===== config.mk =====
export PLATFORM = asap7
export DESIGN_NAME = fetch_unit_flat
export DESIGN_NICKNAME = d
export VERILOG_FILES = /design/src/rtl/fetch_unit_pkg.sv /design/src/rtl/fetch_unit_if.sv /design/src/rtl/fetch_unit.sv /design/src/flat_wrapper.sv
export SDC_FILE = /design/constraint.sdc
export NUM_CORES = 1
export LEC_CHECK = 0
export ABC_AREA = 1
export BUFFER_PORTS_ARGS = -buffer_cell BUFx2_ASAP7_75t_R
export CAP_MARGIN = 25
export CORE_MARGIN = 1.2
export CORE_UTILIZATION = 52
export CORNER = BC
export DETAILED_ROUTE_END_ITERATION = 10
export GPL_ROUTABILITY_DRIVEN = 0
export MAX_ROUTING_LAYER = M5
export PLACE_DENSITY = 0.86
export SKIP_LAST_GASP = 1
export SYNTH_ARGS = -nofsm -noshare
export SYNTH_HDL_FRONTEND = slang
export SYNTH_SLANG_ARGS = --single-unit

===== constraint.sdc =====
# times in ps, capacitances in fF
create_clock -name clk -period 160 [get_ports clk]
set_input_delay 0 -clock clk [delete_from_list [all_inputs] [get_ports clk]]
set_output_delay 0 -clock clk [all_outputs]
set_load 3 [all_outputs]

===== src/rtl/fetch_unit_pkg.sv =====
// fetch_unit_pkg: opcode constants, instruction field positions and default widths for the fetch stage.
package fetch_unit_pkg;
  localparam int DEF_ADDR_W = 10;
  localparam int DEF_INSTR_W = 16;
  localparam int OP_MSB = 15;
  localparam int OP_LSB = 11;
  localparam int TGT_MSB = 10;
  localparam int TGT_LSB = 1;
  localparam logic [4:0] OPCODE_NOP = 5'h00;
  localparam logic [4:0] OPCODE_MVL = 5'h01;
  localparam logic [4:0] OPCODE_ADD = 5'h02;
  localparam logic [4:0] OPCODE_SUB = 5'h03;
  localparam logic [4:0] OPCODE_LD  = 5'h04;
  localparam logic [4:0] OPCODE_ST  = 5'h05;
  localparam logic [4:0] OPCODE_BEQ = 5'h06;
  localparam logic [4:0] OPCODE_JMP = 5'h1E;
  typedef struct packed {
    logic [DEF_INSTR_W-1:0] instr;
    logic [DEF_ADDR_W-1:0]  pc;
  } fetch_pkt_t;
  function automatic logic is_jmp(input logic [DEF_INSTR_W-1:0] w);
    return w[OP_MSB:OP_LSB] == OPCODE_JMP;
  endfunction
  function automatic logic [DEF_ADDR_W-1:0] jmp_target(input logic [DEF_INSTR_W-1:0] w);
    return w[TGT_MSB:TGT_LSB];
  endfunction
endpackage


===== src/rtl/fetch_unit_if.sv =====
// fetch_unit_if: ROM port, decode handshake and execute redirect of the fetch stage.
interface fetch_unit_if
  import fetch_unit_pkg::*;
#(
  parameter int ADDR_W = DEF_ADDR_W,
  parameter int INSTR_W = DEF_INSTR_W
);
  logic [ADDR_W-1:0]  rom_addr;
  logic [INSTR_W-1:0] rom_data;
  logic [INSTR_W-1:0] instr;
  logic [ADDR_W-1:0]  instr_pc;
  logic               instr_valid;
  logic               instr_ready;
  logic               redirect_valid;
  logic [ADDR_W-1:0]  redirect_pc;
  modport master (
    output rom_addr, instr, instr_pc, instr_valid,
    input  rom_data, instr_ready, redirect_valid, redirect_pc
  );
  modport slave (
    input  rom_addr, instr, instr_pc, instr_valid,
    output rom_data, instr_ready, redirect_valid, redirect_pc
  );
endinterface


===== src/rtl/fetch_unit.sv =====
// fetch_unit: PC-driven ROM fetch with registered valid/ready output and execute redirects.
// Define FETCH_JMP_FOLD_EN to consume JMP words in fetch (static jump folding).
module fetch_unit
  import fetch_unit_pkg::*;
#(
  parameter int ADDR_W = DEF_ADDR_W,
  parameter int INSTR_W = DEF_INSTR_W,
  parameter logic [ADDR_W-1:0] RESET_VECTOR = '0
) (
  input  logic        clk,
  input  logic        rst,
  fetch_unit_if.master bus
);
  logic [ADDR_W-1:0]  pc_q, pc_d, ipc_q, ipc_d;
  logic [INSTR_W-1:0] instr_q, instr_d;
  logic               valid_q, valid_d;
  logic               advance, fold, load;
`ifdef FETCH_JMP_FOLD_EN
  assign fold = advance && !bus.redirect_valid && is_jmp(bus.rom_data);
`else
  assign fold = 1'b0;
`endif
  always_comb begin
    advance = !valid_q || bus.instr_ready;
    load    = advance && !bus.redirect_valid && !fold;
    pc_d    = bus.redirect_valid ? bus.redirect_pc :
              fold               ? ADDR_W'(jmp_target(bus.rom_data)) :
              advance            ? pc_q + ADDR_W'(1) : pc_q;
    valid_d = (bus.redirect_valid || fold) ? 1'b0 : advance ? 1'b1 : valid_q;
    instr_d = load ? bus.rom_data : instr_q;
    ipc_d   = load ? pc_q : ipc_q;
  end
  always_ff @(posedge clk or posedge rst) begin
    if (rst) begin
      pc_q    <= RESET_VECTOR;
      ipc_q   <= '0;
      instr_q <= '0;
      valid_q <= 1'b0;
    end else begin
      pc_q    <= pc_d;
      ipc_q   <= ipc_d;
      instr_q <= instr_d;
      valid_q <= valid_d;
    end
  end
  assign bus.rom_addr    = pc_q;
  assign bus.instr       = instr_q;
  assign bus.instr_pc    = ipc_q;
  assign bus.instr_valid = valid_q;
endmodule


===== src/flat_wrapper.sv =====
// flat-port wrapper written by rule: the top's interface ports become plain ports
module fetch_unit_flat import fetch_unit_pkg::*;
#(
  parameter int ADDR_W = DEF_ADDR_W,
  parameter int INSTR_W = DEF_INSTR_W,
  parameter logic [ADDR_W-1:0] RESET_VECTOR = '0
)
  (clk, rst, bus_rom_addr, bus_instr, bus_instr_pc, bus_instr_valid, bus_rom_data, bus_instr_ready, bus_redirect_valid, bus_redirect_pc);
  fetch_unit_if #(.ADDR_W(ADDR_W), .INSTR_W(INSTR_W)) bus_i ();
  input  logic clk;
  input  logic rst;
  output wire logic [$bits(bus_i.rom_addr)-1:0] bus_rom_addr;
  output wire logic [$bits(bus_i.instr)-1:0] bus_instr;
  output wire logic [$bits(bus_i.instr_pc)-1:0] bus_instr_pc;
  output wire logic [$bits(bus_i.instr_valid)-1:0] bus_instr_valid;
  input wire logic [$bits(bus_i.rom_data)-1:0] bus_rom_data;
  input wire logic [$bits(bus_i.instr_ready)-1:0] bus_instr_ready;
  input wire logic [$bits(bus_i.redirect_valid)-1:0] bus_redirect_valid;
  input wire logic [$bits(bus_i.redirect_pc)-1:0] bus_redirect_pc;
  assign bus_rom_addr = bus_i.rom_addr;
  assign bus_instr = bus_i.instr;
  assign bus_instr_pc = bus_i.instr_pc;
  assign bus_instr_valid = bus_i.instr_valid;
  assign bus_i.rom_data = bus_rom_data;
  assign bus_i.instr_ready = bus_instr_ready;
  assign bus_i.redirect_valid = bus_redirect_valid;
  assign bus_i.redirect_pc = bus_redirect_pc;
  fetch_unit #(.ADDR_W(ADDR_W), .INSTR_W(INSTR_W), .RESET_VECTOR(RESET_VECTOR)) u_core (.clk(clk), .rst(rst), .bus(bus_i));
endmodule

Yosys cells after proc, flatten, opt, wreduce, memory -nomap -nowiden
Cells that the tools add are included.
- flip-flop bits (word level): 37
- input bits: 30
- logic and storage cells: 14
- add/subtract/negate cells: 1
- multiplexer cells: 4
- reduce and logical (&&, ||, !) cells: 5
- operators by type and width (cell ; count):
    $mux W10 ; 2
    $add A10 B1 Y10 const B ; 1
    $logic_not A1 Y1 ; 2
    $mux W1 ; 2
    $reduce_bool A2 Y1 ; 1
    $logic_and A1 B1 Y1 ; 1
    $logic_or A1 B1 Y1 ; 1

Longest topological paths before layout
Gate-level depths: netlist of run 1.
- depth after elaboration: 4
- depth in mapped cells: 6
- mapped depth without buffers: 5

Worst setup path before layout of run 1
OpenSTA, ideal clock, no wires.
- path kind: register -> register
- from: register u_core.pc_q[0] (netlist: u_core.bus.rom_addr[0])
- to: register u_core.pc_q[8] (netlist: u_core.bus.rom_addr[8])
- arrival: 131.7 ps
- required time: 144.9 ps
- setup slack: 13.2 ps
- stages on the path, launching flop included: 5
- clock period less this slack: 146.8 ps
- cell sequence: DFFASRHQNx1 -> NOR2x2 -> NAND3x1 -> OAI21x1 -> OAI21x1
- longest elaborated chain between the ends: 3
- RTL lines (element ; line ; RTL):
    start, declared ; fetch_unit.sv:14 ; logic [ADDR_W-1:0] pc_q, pc_d, ipc_q, ipc_d;
    start signal, assigned ; fetch_unit.sv:40 ; pc_q <= pc_d;
    $add A10 B1 Y10 ; fetch_unit.sv:28 ; advance ? pc_q + ADDR_W'(1) : pc_q;
    $mux W10 ; fetch_unit.sv:28 ;
    $mux W10 ; fetch_unit.sv:26 ; pc_d = bus.redirect_valid ? bus.redirect_pc :
Every way passes these cells. The select of a mux whose other input is x is not followed.
A chain may end at the register's enable or synchronous reset.

Worst setup path in the final report of run 1
- from: register u_core.valid_q (netlist: u_core.bus.instr_valid)
- to: register u_core.pc_q[0] (netlist: u_core.bus.rom_addr[0])
- longest elaborated chain between the ends: 3
- RTL lines (element ; line ; RTL):
    start, declared ; fetch_unit.sv:16 ; logic valid_q, valid_d;
    start signal, assigned ; fetch_unit.sv:43 ; valid_q <= valid_d;
    $logic_not A1 Y1 ; fetch_unit.sv:24 ; advance = !valid_q || bus.instr_ready;
    $logic_or A1 B1 Y1 ; fetch_unit.sv:24 ;
    $reduce_bool A2 Y1 (no line) ; n/a ;
Every way passes these cells.

==> results.toml, run 1 <==
[yosys]
synth_cells = 194
synth_area_per_cell_um2 = 0.1453
yosysMostFrequentCell = "INVx1"
yosys_warnings = 1
ys_seq_area_share_pct = 49.77
ys_ff_latch = 37
synth.top_cell.area_share_pct = 49.77
synth_area_um2 = 28.18
ys_types = 22
synth_ff_type = "DFFASRHQNx1"
yosys.area.top_type = "DFFASRHQNx1"
synth_area_leaders = "DFFASRHQNx1, NOR2x1, INVx1, OAI21x1, AO21x2"
synthTopCellsByCount = "INVx1, DFFASRHQNx1, NOR2x1, AO21x1, OAI21x1"
async_flop_share_pct = 100.0

[place]
numPlacedInstances = 347
post_dp_cell_area_um2 = 35.76
portBuffers = 66
dp_hpwl_um = 422.2

[setup_path]
timing.reg2reg.setup_slack_ps = 6
cp.arrival_ps = 179
reg2reg_to = "u_core.bus.rom_addr[0]"
timing.rr.start = "u_core.bus.instr_valid"
start_kind = "flop"
endpoint_kind = "flop"
worst_ep_required_time_ps = 185
r2r_cells = 6
critical_path_class = "flop to flop"
worstPathMaxFanout = 17
critPathLaunch = "u_core.bus.instr_valid"

[cts]
cts_htree_levels = 2
clock-sinks = 37
clockRootBuffer = "BUFx2"
clk_latency_ps = 38
cts.clk_slew.worst_paths_ps = 24
cts_inserted_buffers = 5
cts_tree = "done"
clockBufferDepth = 2

[power_and_ir_drop]
leakagePower_nw = 19.70
power.density_nw_per_um2 = 22520
p_total_mw = 0.9646
ir_worst_vdd_v = 0.005367

[floorplan]
die_y_um = 9.761
rows = 26
die_w_um = 9.761
start_util_pct = 55.07
die_area_um2 = 95.28
coreArea_um2 = 51.18
ios = 67

[finish]
multiInputGateArea_um2 = 11.07
utilization_pct = 83.68
syn_to_final_growth_pct = 51.94
antenna-diode-count = 0
nFillCells = 229
fin_nets = 416
regArea_um2 = 14.03
fin_cells = 439
drive_above_1_share_pct = 50.90
fin_area_um2 = 42.82

[timing]
max_slew_margin_pct = 84.41
setup_tns_ps = 0
fmax_mhz = 6503
finalCriticalPeriod_ps = 153.8
final_max_slew_viol_count = 0
final.setup_skew_ps = 2.809
setup_viol = 0
min_period_over_period_pct = 96.11
worstMarginPinSlew_ps = 49.88
hold_viol = 0
rsz0062_at_grt = "no"

[routing]
firstDrtPassIters = 3
initialDrtViolationCount = 28
wl_per_cell_um = 1.483
wl_um = 651
vias_per_cell = 5.392
vias = 2367
antenna_left = 0
post-route-drc-count = 0

[global_route]
grt_overflow = 0
grtUsageTotal_pct = 11.44
grt_pass1_wl_um = 1105
grt_pass1_vias = 2354
grt_start_max_net_pins = 38

[min_path]
min_to = "u_core.bus.rom_addr[4]"
hold_class = "input pin to flop"
hp-start = "bus_redirect_pc[4]"
min_path_cells = 6

[outcome]
status = "finished clean"

[flow_run]
drv_cap = 0
-- critical path, stage by stage, from the launching register on --
cell and delay, ps:
DFFASRHQNx1 51, NOR2x2 17, NOR2x2 18, BUFx6f 23, NAND2x2 9, OAI21x1 6, AO21x1 12
-- state kept, by name, summed over array words and instances, names as in the netlist --
signal                  flops
u_core.bus.instr           16
u_core.bus.rom_addr        10
u_core.bus.instr_pc        10
u_core.bus.instr_valid      1
-- layout by cell type, fill, tap and decap left out --
cell type and instances:
AOI21x1 4, INVx2 4, BUFx6f 3, NOR3x1 2
OA21x2 1, INVx1 39, BUFx2 154, TIEHIx1 37
NAND3x1 2, AOI22x1 6, NOR2x2 3, OAI21x1 14
AO21x1 14, NAND2x1 8, AND2x2 6, BUFx12 2
NAND2x2 2, NOR2x1 27, XNOR2x2 1, DFFASRHQNx1 37
XOR2x2 2, AO21x2 13, BUFx3 6
-- repair_timing --
item	in CTS	in global routing
hold buffers	82	0
setup endpoints to repair	0	3
gates resized for setup	0	0
setup buffers	0	2
endpoints found under the hold margin	64	0
-- logic make-up after synthesis --
kind of cell | count (synthesis) | synth area share, %
other | 1 | 0.1552
flip-flops | 37 | 49.77
buffers and inverters | 51 | 10.81
AND/OR/NAND/NOR | 50 | 17.59
XOR/XNOR | 3 | 1.707
AO/OA/AOI/OAI | 52 | 19.97
-- how the worst max path moves through the flow --
stage | endpoint | slack (ps) | cells after the start
after floorplan | u_core.bus.rom_addr[8] | 13 | 4
after global placement | u_core.bus.rom_addr[0] | 11 | 6
after detailed placement | u_core.bus.rom_addr[0] | 7 | 6
after CTS | u_core.bus.rom_addr[0] | 3 | 6
after global routing | u_core.bus.rom_addr[0] | 3 | 6
final | u_core.bus.rom_addr[0] | 6 | 6
-- final cells by class --
type / instances / share of cell area, %
tie: 37 / 3.779
timing repair buffer: 157 / 27.44
multi-input combinational: 105 / 25.84
tap: 52 / 3.541
inverter: 43 / 4.528
clock buffer: 8 / 2.111
sequential: 37 / 32.75
-- metal layers --
metal  GRT usage [%]  routed length, um  share of wire [%]  up-vias
M6                 -                  0                  0        0
M3             17.50                315                 48      153
M4             2.389                 50                7.7       37
M2             19.59                250                 38     1239
M7                 -                  0                  0        -
M1                 -                  -                  -      938
M5             3.349                 35                5.4        0
-- metrics by stage --
stage / worst slack [ps] / hold WS [ps]
final: 6.227 / 5.846
after global routing: 2.999 / 4.640
after CTS: 3.135 / 2.626
after detailed placement: 6.768 / 14.12
after global placement: 10.55 / 14.32
after floorplan: 13.15 / -5.432
-- report_power, final --
group | leakage [nW] | total [mW] | switching, mW | internal, mW
clock network | 0.718 | 0.249 | 0.115 | 0.134
registers | 4.26 | 0.368 | 0.0363 | 0.332
logic | 14.7 | 0.348 | 0.182 | 0.166
total | 19.7 | 0.965 | 0.333 | 0.632
No activity file was read; power rests on OpenSTA's default activity.
==> run 2: changes to the inputs <==
Settings changed: CORE_ASPECT_RATIO set to 1.2, PLACE_DENSITY 0.86 to not set, PLACE_DENSITY_LB_ADDON set to 0.25.
==> run 2 against run 1 <==
  * Total power is 5.1% lower
  * Clock power shrank 21%
  * Register-to-register slack got worse by 2 ps
  * Clock skew is 0.43 ps higher
  * Wire length grew 3.5%
  * Global-route usage increased by 0.19 points
  * Count of clock-buffer cells in the layout decreased by 1
  * Sequential share of layout area is 0.13 points lower
  * Critical path depth stayed put
==> results.toml, run 2 (synthesis results as in run 1) <==
[outcome]
status = "finished clean"

[finish]
antenna-diode-count = 0
fin_area_um2 = 43.00
drive_above_1_share_pct = 51.03
fin_nets = 419
layout_common_cells = "BUFx2, INVx1, DFFASRHQNx1, TIEHIx1, NOR2x1"
final_common_cell = "BUFx2"
syn_to_final_growth_pct = 52.56
largest_reg_flops = 16

[routing]
wl_m3_um = 364
wl_per_cell_um = 1.504
drt-m2-wl_um = 227
firstDrtPassIters = 4
vias_per_cell = 5.346
antenna_left = 0
wl_um = 674
post-route-drc-count = 0
m4_length_um = 42
initialDrtViolationCount = 22
vias = 2395

[power_and_ir_drop]
power.density_nw_per_um2 = 21290
ir_worst_vdd_v = 0.005851
leakagePower_nw = 19.57

[cts]
clock-sinks = 37
clockBufferDepth = 2
cts_inserted_buffers = 5
cts.clk_slew.worst_paths_ps = 25
cts_tree = "done"
clockRootBuffer = "BUFx2"
clk_latency_ps = 38
cts_htree_levels = 2

[floorplan]
die_y_um = 10.46
die_area_um2 = 95.43
coreArea_um2 = 52.01
ios = 67
rows = 29
die_w_um = 9.120
start_util_pct = 54.19

[setup_path]
r2r_cells = 6
worst-path-stages = 6
crit_buf_inv = 2
worstPathCellList = "NOR2x2 > NAND2x2 > INVx2 > AOI22x1 > BUFx2 > OAI21x1"
worst_ep_required_time_ps = 194
start_kind = "flop"
endpoint_kind = "flop"
slowest_stage = "DFFASRHQNx1"
critical_path_class = "flop to flop"
max_stage_delay_ps = 52
worstPathMaxFanout = 6
cp.arrival_ps = 190
crit_family = "flip-flops"

[global_route]
gr-usage-m3_pct = 20.38
grt_start_max_net_pins = 26
grt_overflow = 0
use_m2_pct = 17.04
grt_pass1_vias = 2359
grtUsageTotal_pct = 11.63
m4_usage_pct = 2.364
grt_pass1_wl_um = 1105
grt_busiest_layer = "M3"

[timing]
finalCriticalPeriod_ps = 156.2
setup_tns_ps = 0
min_period_over_period_pct = 97.62
fmax_mhz = 6402
rsz0062_at_grt = "no"
whs_ps = 3.085
setup_viol = 0
worstMarginPinSlew_ps = 56.60
hold_viol = 0
final_max_slew_viol_count = 0
final.setup_skew_ps = 3.234
max_slew_margin_pct = 82.31

[place]
dp_hpwl_um = 413.1
portBuffers = 66
post_dp_cell_area_um2 = 35.94

[min_path]
hold_class = "input pin to async pin"

[flow_run]
drv_cap = 0
-- run 2: cell count changes in the layout (fill, tap and decap cells not counted) --
cell and change:
BUFx2 +3, NOR2x1 +1, INVx3 +1, BUFx3 -1, BUFx8 +1, BUFx12 -2
-- run 2: path summary, 6_finish.rpt --
kind                                         from                     end  slack, ps
min                                           rst     u_core.bus.instr[7]          3
max reg2reg                u_core.bus.instr_valid  u_core.bus.rom_addr[5]          4
max in group asynchronous                     rst  u_core.bus.instr_pc[8]        112
min reg2reg                u_core.bus.instr_pc[7]  u_core.bus.instr_pc[7]         49
max                        u_core.bus.instr_valid  u_core.bus.rom_addr[5]          4
min in group clk               bus_redirect_pc[4]  u_core.bus.rom_addr[4]          5
-- run 2: per-layer routing --
| layer | up-vias | share of wire [%] |
|---|---|---|
| M7 | - | 0 |
| M6 | 0 | 0 |
| M5 | 0 | 5.8 |
| M4 | 44 | 6.2 |
| M3 | 138 | 54 |
| M2 | 1268 | 34 |
| M1 | 945 | - |
-- run 2: area by class of cell --
class	count	area, um^2
Timing Repair Buffer	159	11.88
Tie cell	37	1.618
Inverter	43	1.939
Clock inverter	1	0.07290
Tap cell	58	1.691
Fill cell	250	9.010
Sequential cell	37	14.03
Multi-Input combinational cell	106	11.15
Clock buffer	7	0.6124
-- run 2: timing repair --
action                                  in CTS  in global routing
setup buffers                                0                  1
endpoints found under the hold margin       39                  0
hold buffers                                85                  0
gates resized for setup                      0                  0
endpoints found under the setup margin       0                 12
-- run 2: power by group --
| group | switching, mW | total, mW | internal (mW) |
|---|---|---|---|
| logic | 0.182 | 0.349 | 0.167 |
| registers | 0.0370 | 0.368 | 0.332 |
| clock network | 0.116 | 0.197 | 0.0816 |
-- run 2: worst reg2reg max path, stage by stage, from the launching register on --
cell and delay, ps:
DFFASRHQNx1 52, NOR2x2 20, NAND2x2 20, INVx2 20
AOI22x1 16, BUFx2 17, OAI21x1 8
-- run 2: through the flow --
stage	worst slack (ps)	instances	util [%]	power, mW
after floorplan	13.15	230	-	0.5915
after global placement	11.86	353	69.11	0.6714
after detailed placement	9.320	353	69.11	0.6738
after CTS	4.137	446	82.34	0.9117
after global routing	0.03886	448	82.67	0.9475
final	3.805	448	82.67	0.9152
==> run 3: changes to the inputs <==
Settings changed: CORE_MARGIN 1.2 to 1.5.
==> run 3 against run 2 <==
  * Via count increased by 1.4%
  * Sequential share of layout area is 0.53 points lower
  * Worst hold slack improved by 2.0 ps
  * Critical path depth stayed put
  * Global-route usage fell by 1.2 points
  * Largest power group unchanged
  * Highest routed layer unchanged
==> results.toml, run 3 (synthesis results as in run 1) <==
[global_route]
grt_pass1_vias = 2366
grt_start_max_net_pins = 24
grt_pass1_wl_um = 1127
grt_overflow = 0
grtUsageTotal_pct = 10.46

[cts]
clockBufferDepth = 2
clockRootBuffer = "BUFx2"
cts_htree_levels = 2
cts_tree = "done"
cts_inserted_buffers = 5
cts.clk_slew.worst_paths_ps = 24
clk_latency_ps = 38
clock-sinks = 37

[timing]
final_max_slew_viol_count = 0
rsz0062_at_grt = "yes"
max_slew_margin_pct = 68.93
min_period_over_period_pct = 97.20
setup_tns_ps = 0
setup_viol = 0
fmax_mhz = 6430
worstMarginPinSlew_ps = 99.43
hold_viol = 0
worst_slack_ps = 4.475
finalCriticalPeriod_ps = 155.5
final.setup_skew_ps = 3.476

[routing]
wl_um = 693
antenna_left = 0
vias_per_cell = 5.338
wl_per_cell_um = 1.523
firstDrtPassIters = 4
vias = 2429
initialDrtViolationCount = 49
post-route-drc-count = 0

[setup_path]
critPathLaunch = "u_core.bus.instr_valid"
worstPathMaxFanout = 16
start_kind = "flop"
crit_buf_inv = 2
crit_family = "flip-flops"
timing.reg2reg.setup_slack_ps = 4
timing.rr.start = "u_core.bus.instr_valid"
slowest_stage = "DFFASRHQNx1"
critical_path_class = "flop to flop"
reg2reg_to = "u_core.bus.instr[4]"
worst_ep_required_time_ps = 185
cp.arrival_ps = 181
r2r_cells = 6
worstPathCellList = "NOR2x2 > NOR2x2 > BUFx6f > NOR2x1 > AO21x2 > BUFx2"
max_stage_delay_ps = 52
crit_end = "u_core.bus.instr[4]"
critical_path.most_common_cell = "NOR2x2"
worst-path-stages = 6
endpoint_kind = "flop"

[power_and_ir_drop]
ir_worst_vdd_v = 0.005090
power.density_nw_per_um2 = 20830
leakagePower_nw = 20.06
p_total_mw = 0.9104

[finish]
layout_common_cells = "BUFx2, INVx1, DFFASRHQNx1, TIEHIx1, NOR2x1"
syn_to_final_growth_pct = 55.10
utilization_pct = 83.37
nFillCells = 234
largest_reg_flops = 16
final_common_cell = "BUFx2"
antenna-diode-count = 0
drive_above_1_share_pct = 52.39
fin_nets = 426
fin_cells = 455

[floorplan]
ios = 67
die_area_um2 = 107.5
rows = 29
coreArea_um2 = 52.43
die_y_um = 11.06
die_w_um = 9.720
start_util_pct = 53.75

[flow_run]
drv_cap = 0

[outcome]
status = "finished clean"

[min_path]
hold_class = "input pin to flop"

[place]
numPlacedInstances = 353
portBuffers = 66
dp_hpwl_um = 432.4
pre_cts_ws_ps = 3.334
## run 3: changes by cell type in the layout (fill, tap and decap cells not counted)
| cell | change |
|---|---|
| BUFx2 | +2 |
| INVx2 | -1 |
| NOR2x1 | -1 |
| BUFx6f | +1 |
| BUFx3 | +7 |
| NAND3x2 | +1 |
| NAND3x1 | -1 |
| BUFx8 | -1 |
## run 3: repair_timing
item / CTS / global route
setup buffers: 3 / 6
hold buffers: 85 / 0
hold endpoints to repair: 41 / 0
endpoints found under the setup margin: 1 / 6
gates resized for setup: 0 / 2
## run 3: cell type report
| type | instances | area (um^2) | share of cell area [%] |
|---|---|---|---|
| tie | 37 | 1.618 | 3.702 |
| inverter | 43 | 1.954 | 4.470 |
| clock buffer | 8 | 0.5832 | 1.334 |
| timing repair buffer | 167 | 12.64 | 28.92 |
| tap | 58 | 1.691 | 3.869 |
| multi-input combinational | 105 | 11.20 | 25.62 |
| sequential | 37 | 14.03 | 32.09 |
## run 3: through the flow
stage	instance area, um^2	hold slack, ps
2_1_floorplan	29.76	-5.432
5_1_grt	43.71	6.043
4_1_cts	42.98	3.324
3_5_place_dp	35.94	14.09
3_3_place_gp	35.94	13.58
6_report	43.71	5.044
## run 3: how the worst min path moves through the flow
stage | startpoint | end | slack, ps | cells after the start
final | bus_instr_ready | u_core.bus.rom_addr[4] | 5 | 6
after global routing | bus_redirect_pc[5] | u_core.bus.rom_addr[5] | 6 | 6
after CTS | bus_instr_ready | u_core.bus.rom_addr[4] | 3 | 6
after detailed placement | bus_redirect_pc[4] | u_core.bus.rom_addr[4] | 14 | 3
after global placement | bus_redirect_pc[4] | u_core.bus.rom_addr[4] | 14 | 3
after floorplan | bus_redirect_valid | u_core.bus.instr_valid | -5 | 1
## run 3: worst min-delay path: cells and delay by family
kind                   cells  cell delay, ps
and+or+nand+nor            3              31
AOI/OAI and AO/OA          2              15
buffers and inverters      1              11
## run 3: metal layers
metal  wire (um)  GRT usage [%]  part of all wire, %
M2           244          16.52                   35
M3           352          16.78                   51
M4            53          2.134                  7.6
M5            43          3.674                  6.2
M6             0              -                    0
M7             0              -                    0
## run 3: power breakdown
group / total (mW) / leakage, nW / internal [mW] / switching, mW
clock: 0.175 / 0.348 / 0.0659 / 0.109
combinational: 0.367 / 15.4 / 0.179 / 0.187
sequential: 0.369 / 4.26 / 0.332 / 0.0372
total: 0.910 / 20.1 / 0.577 / 0.334
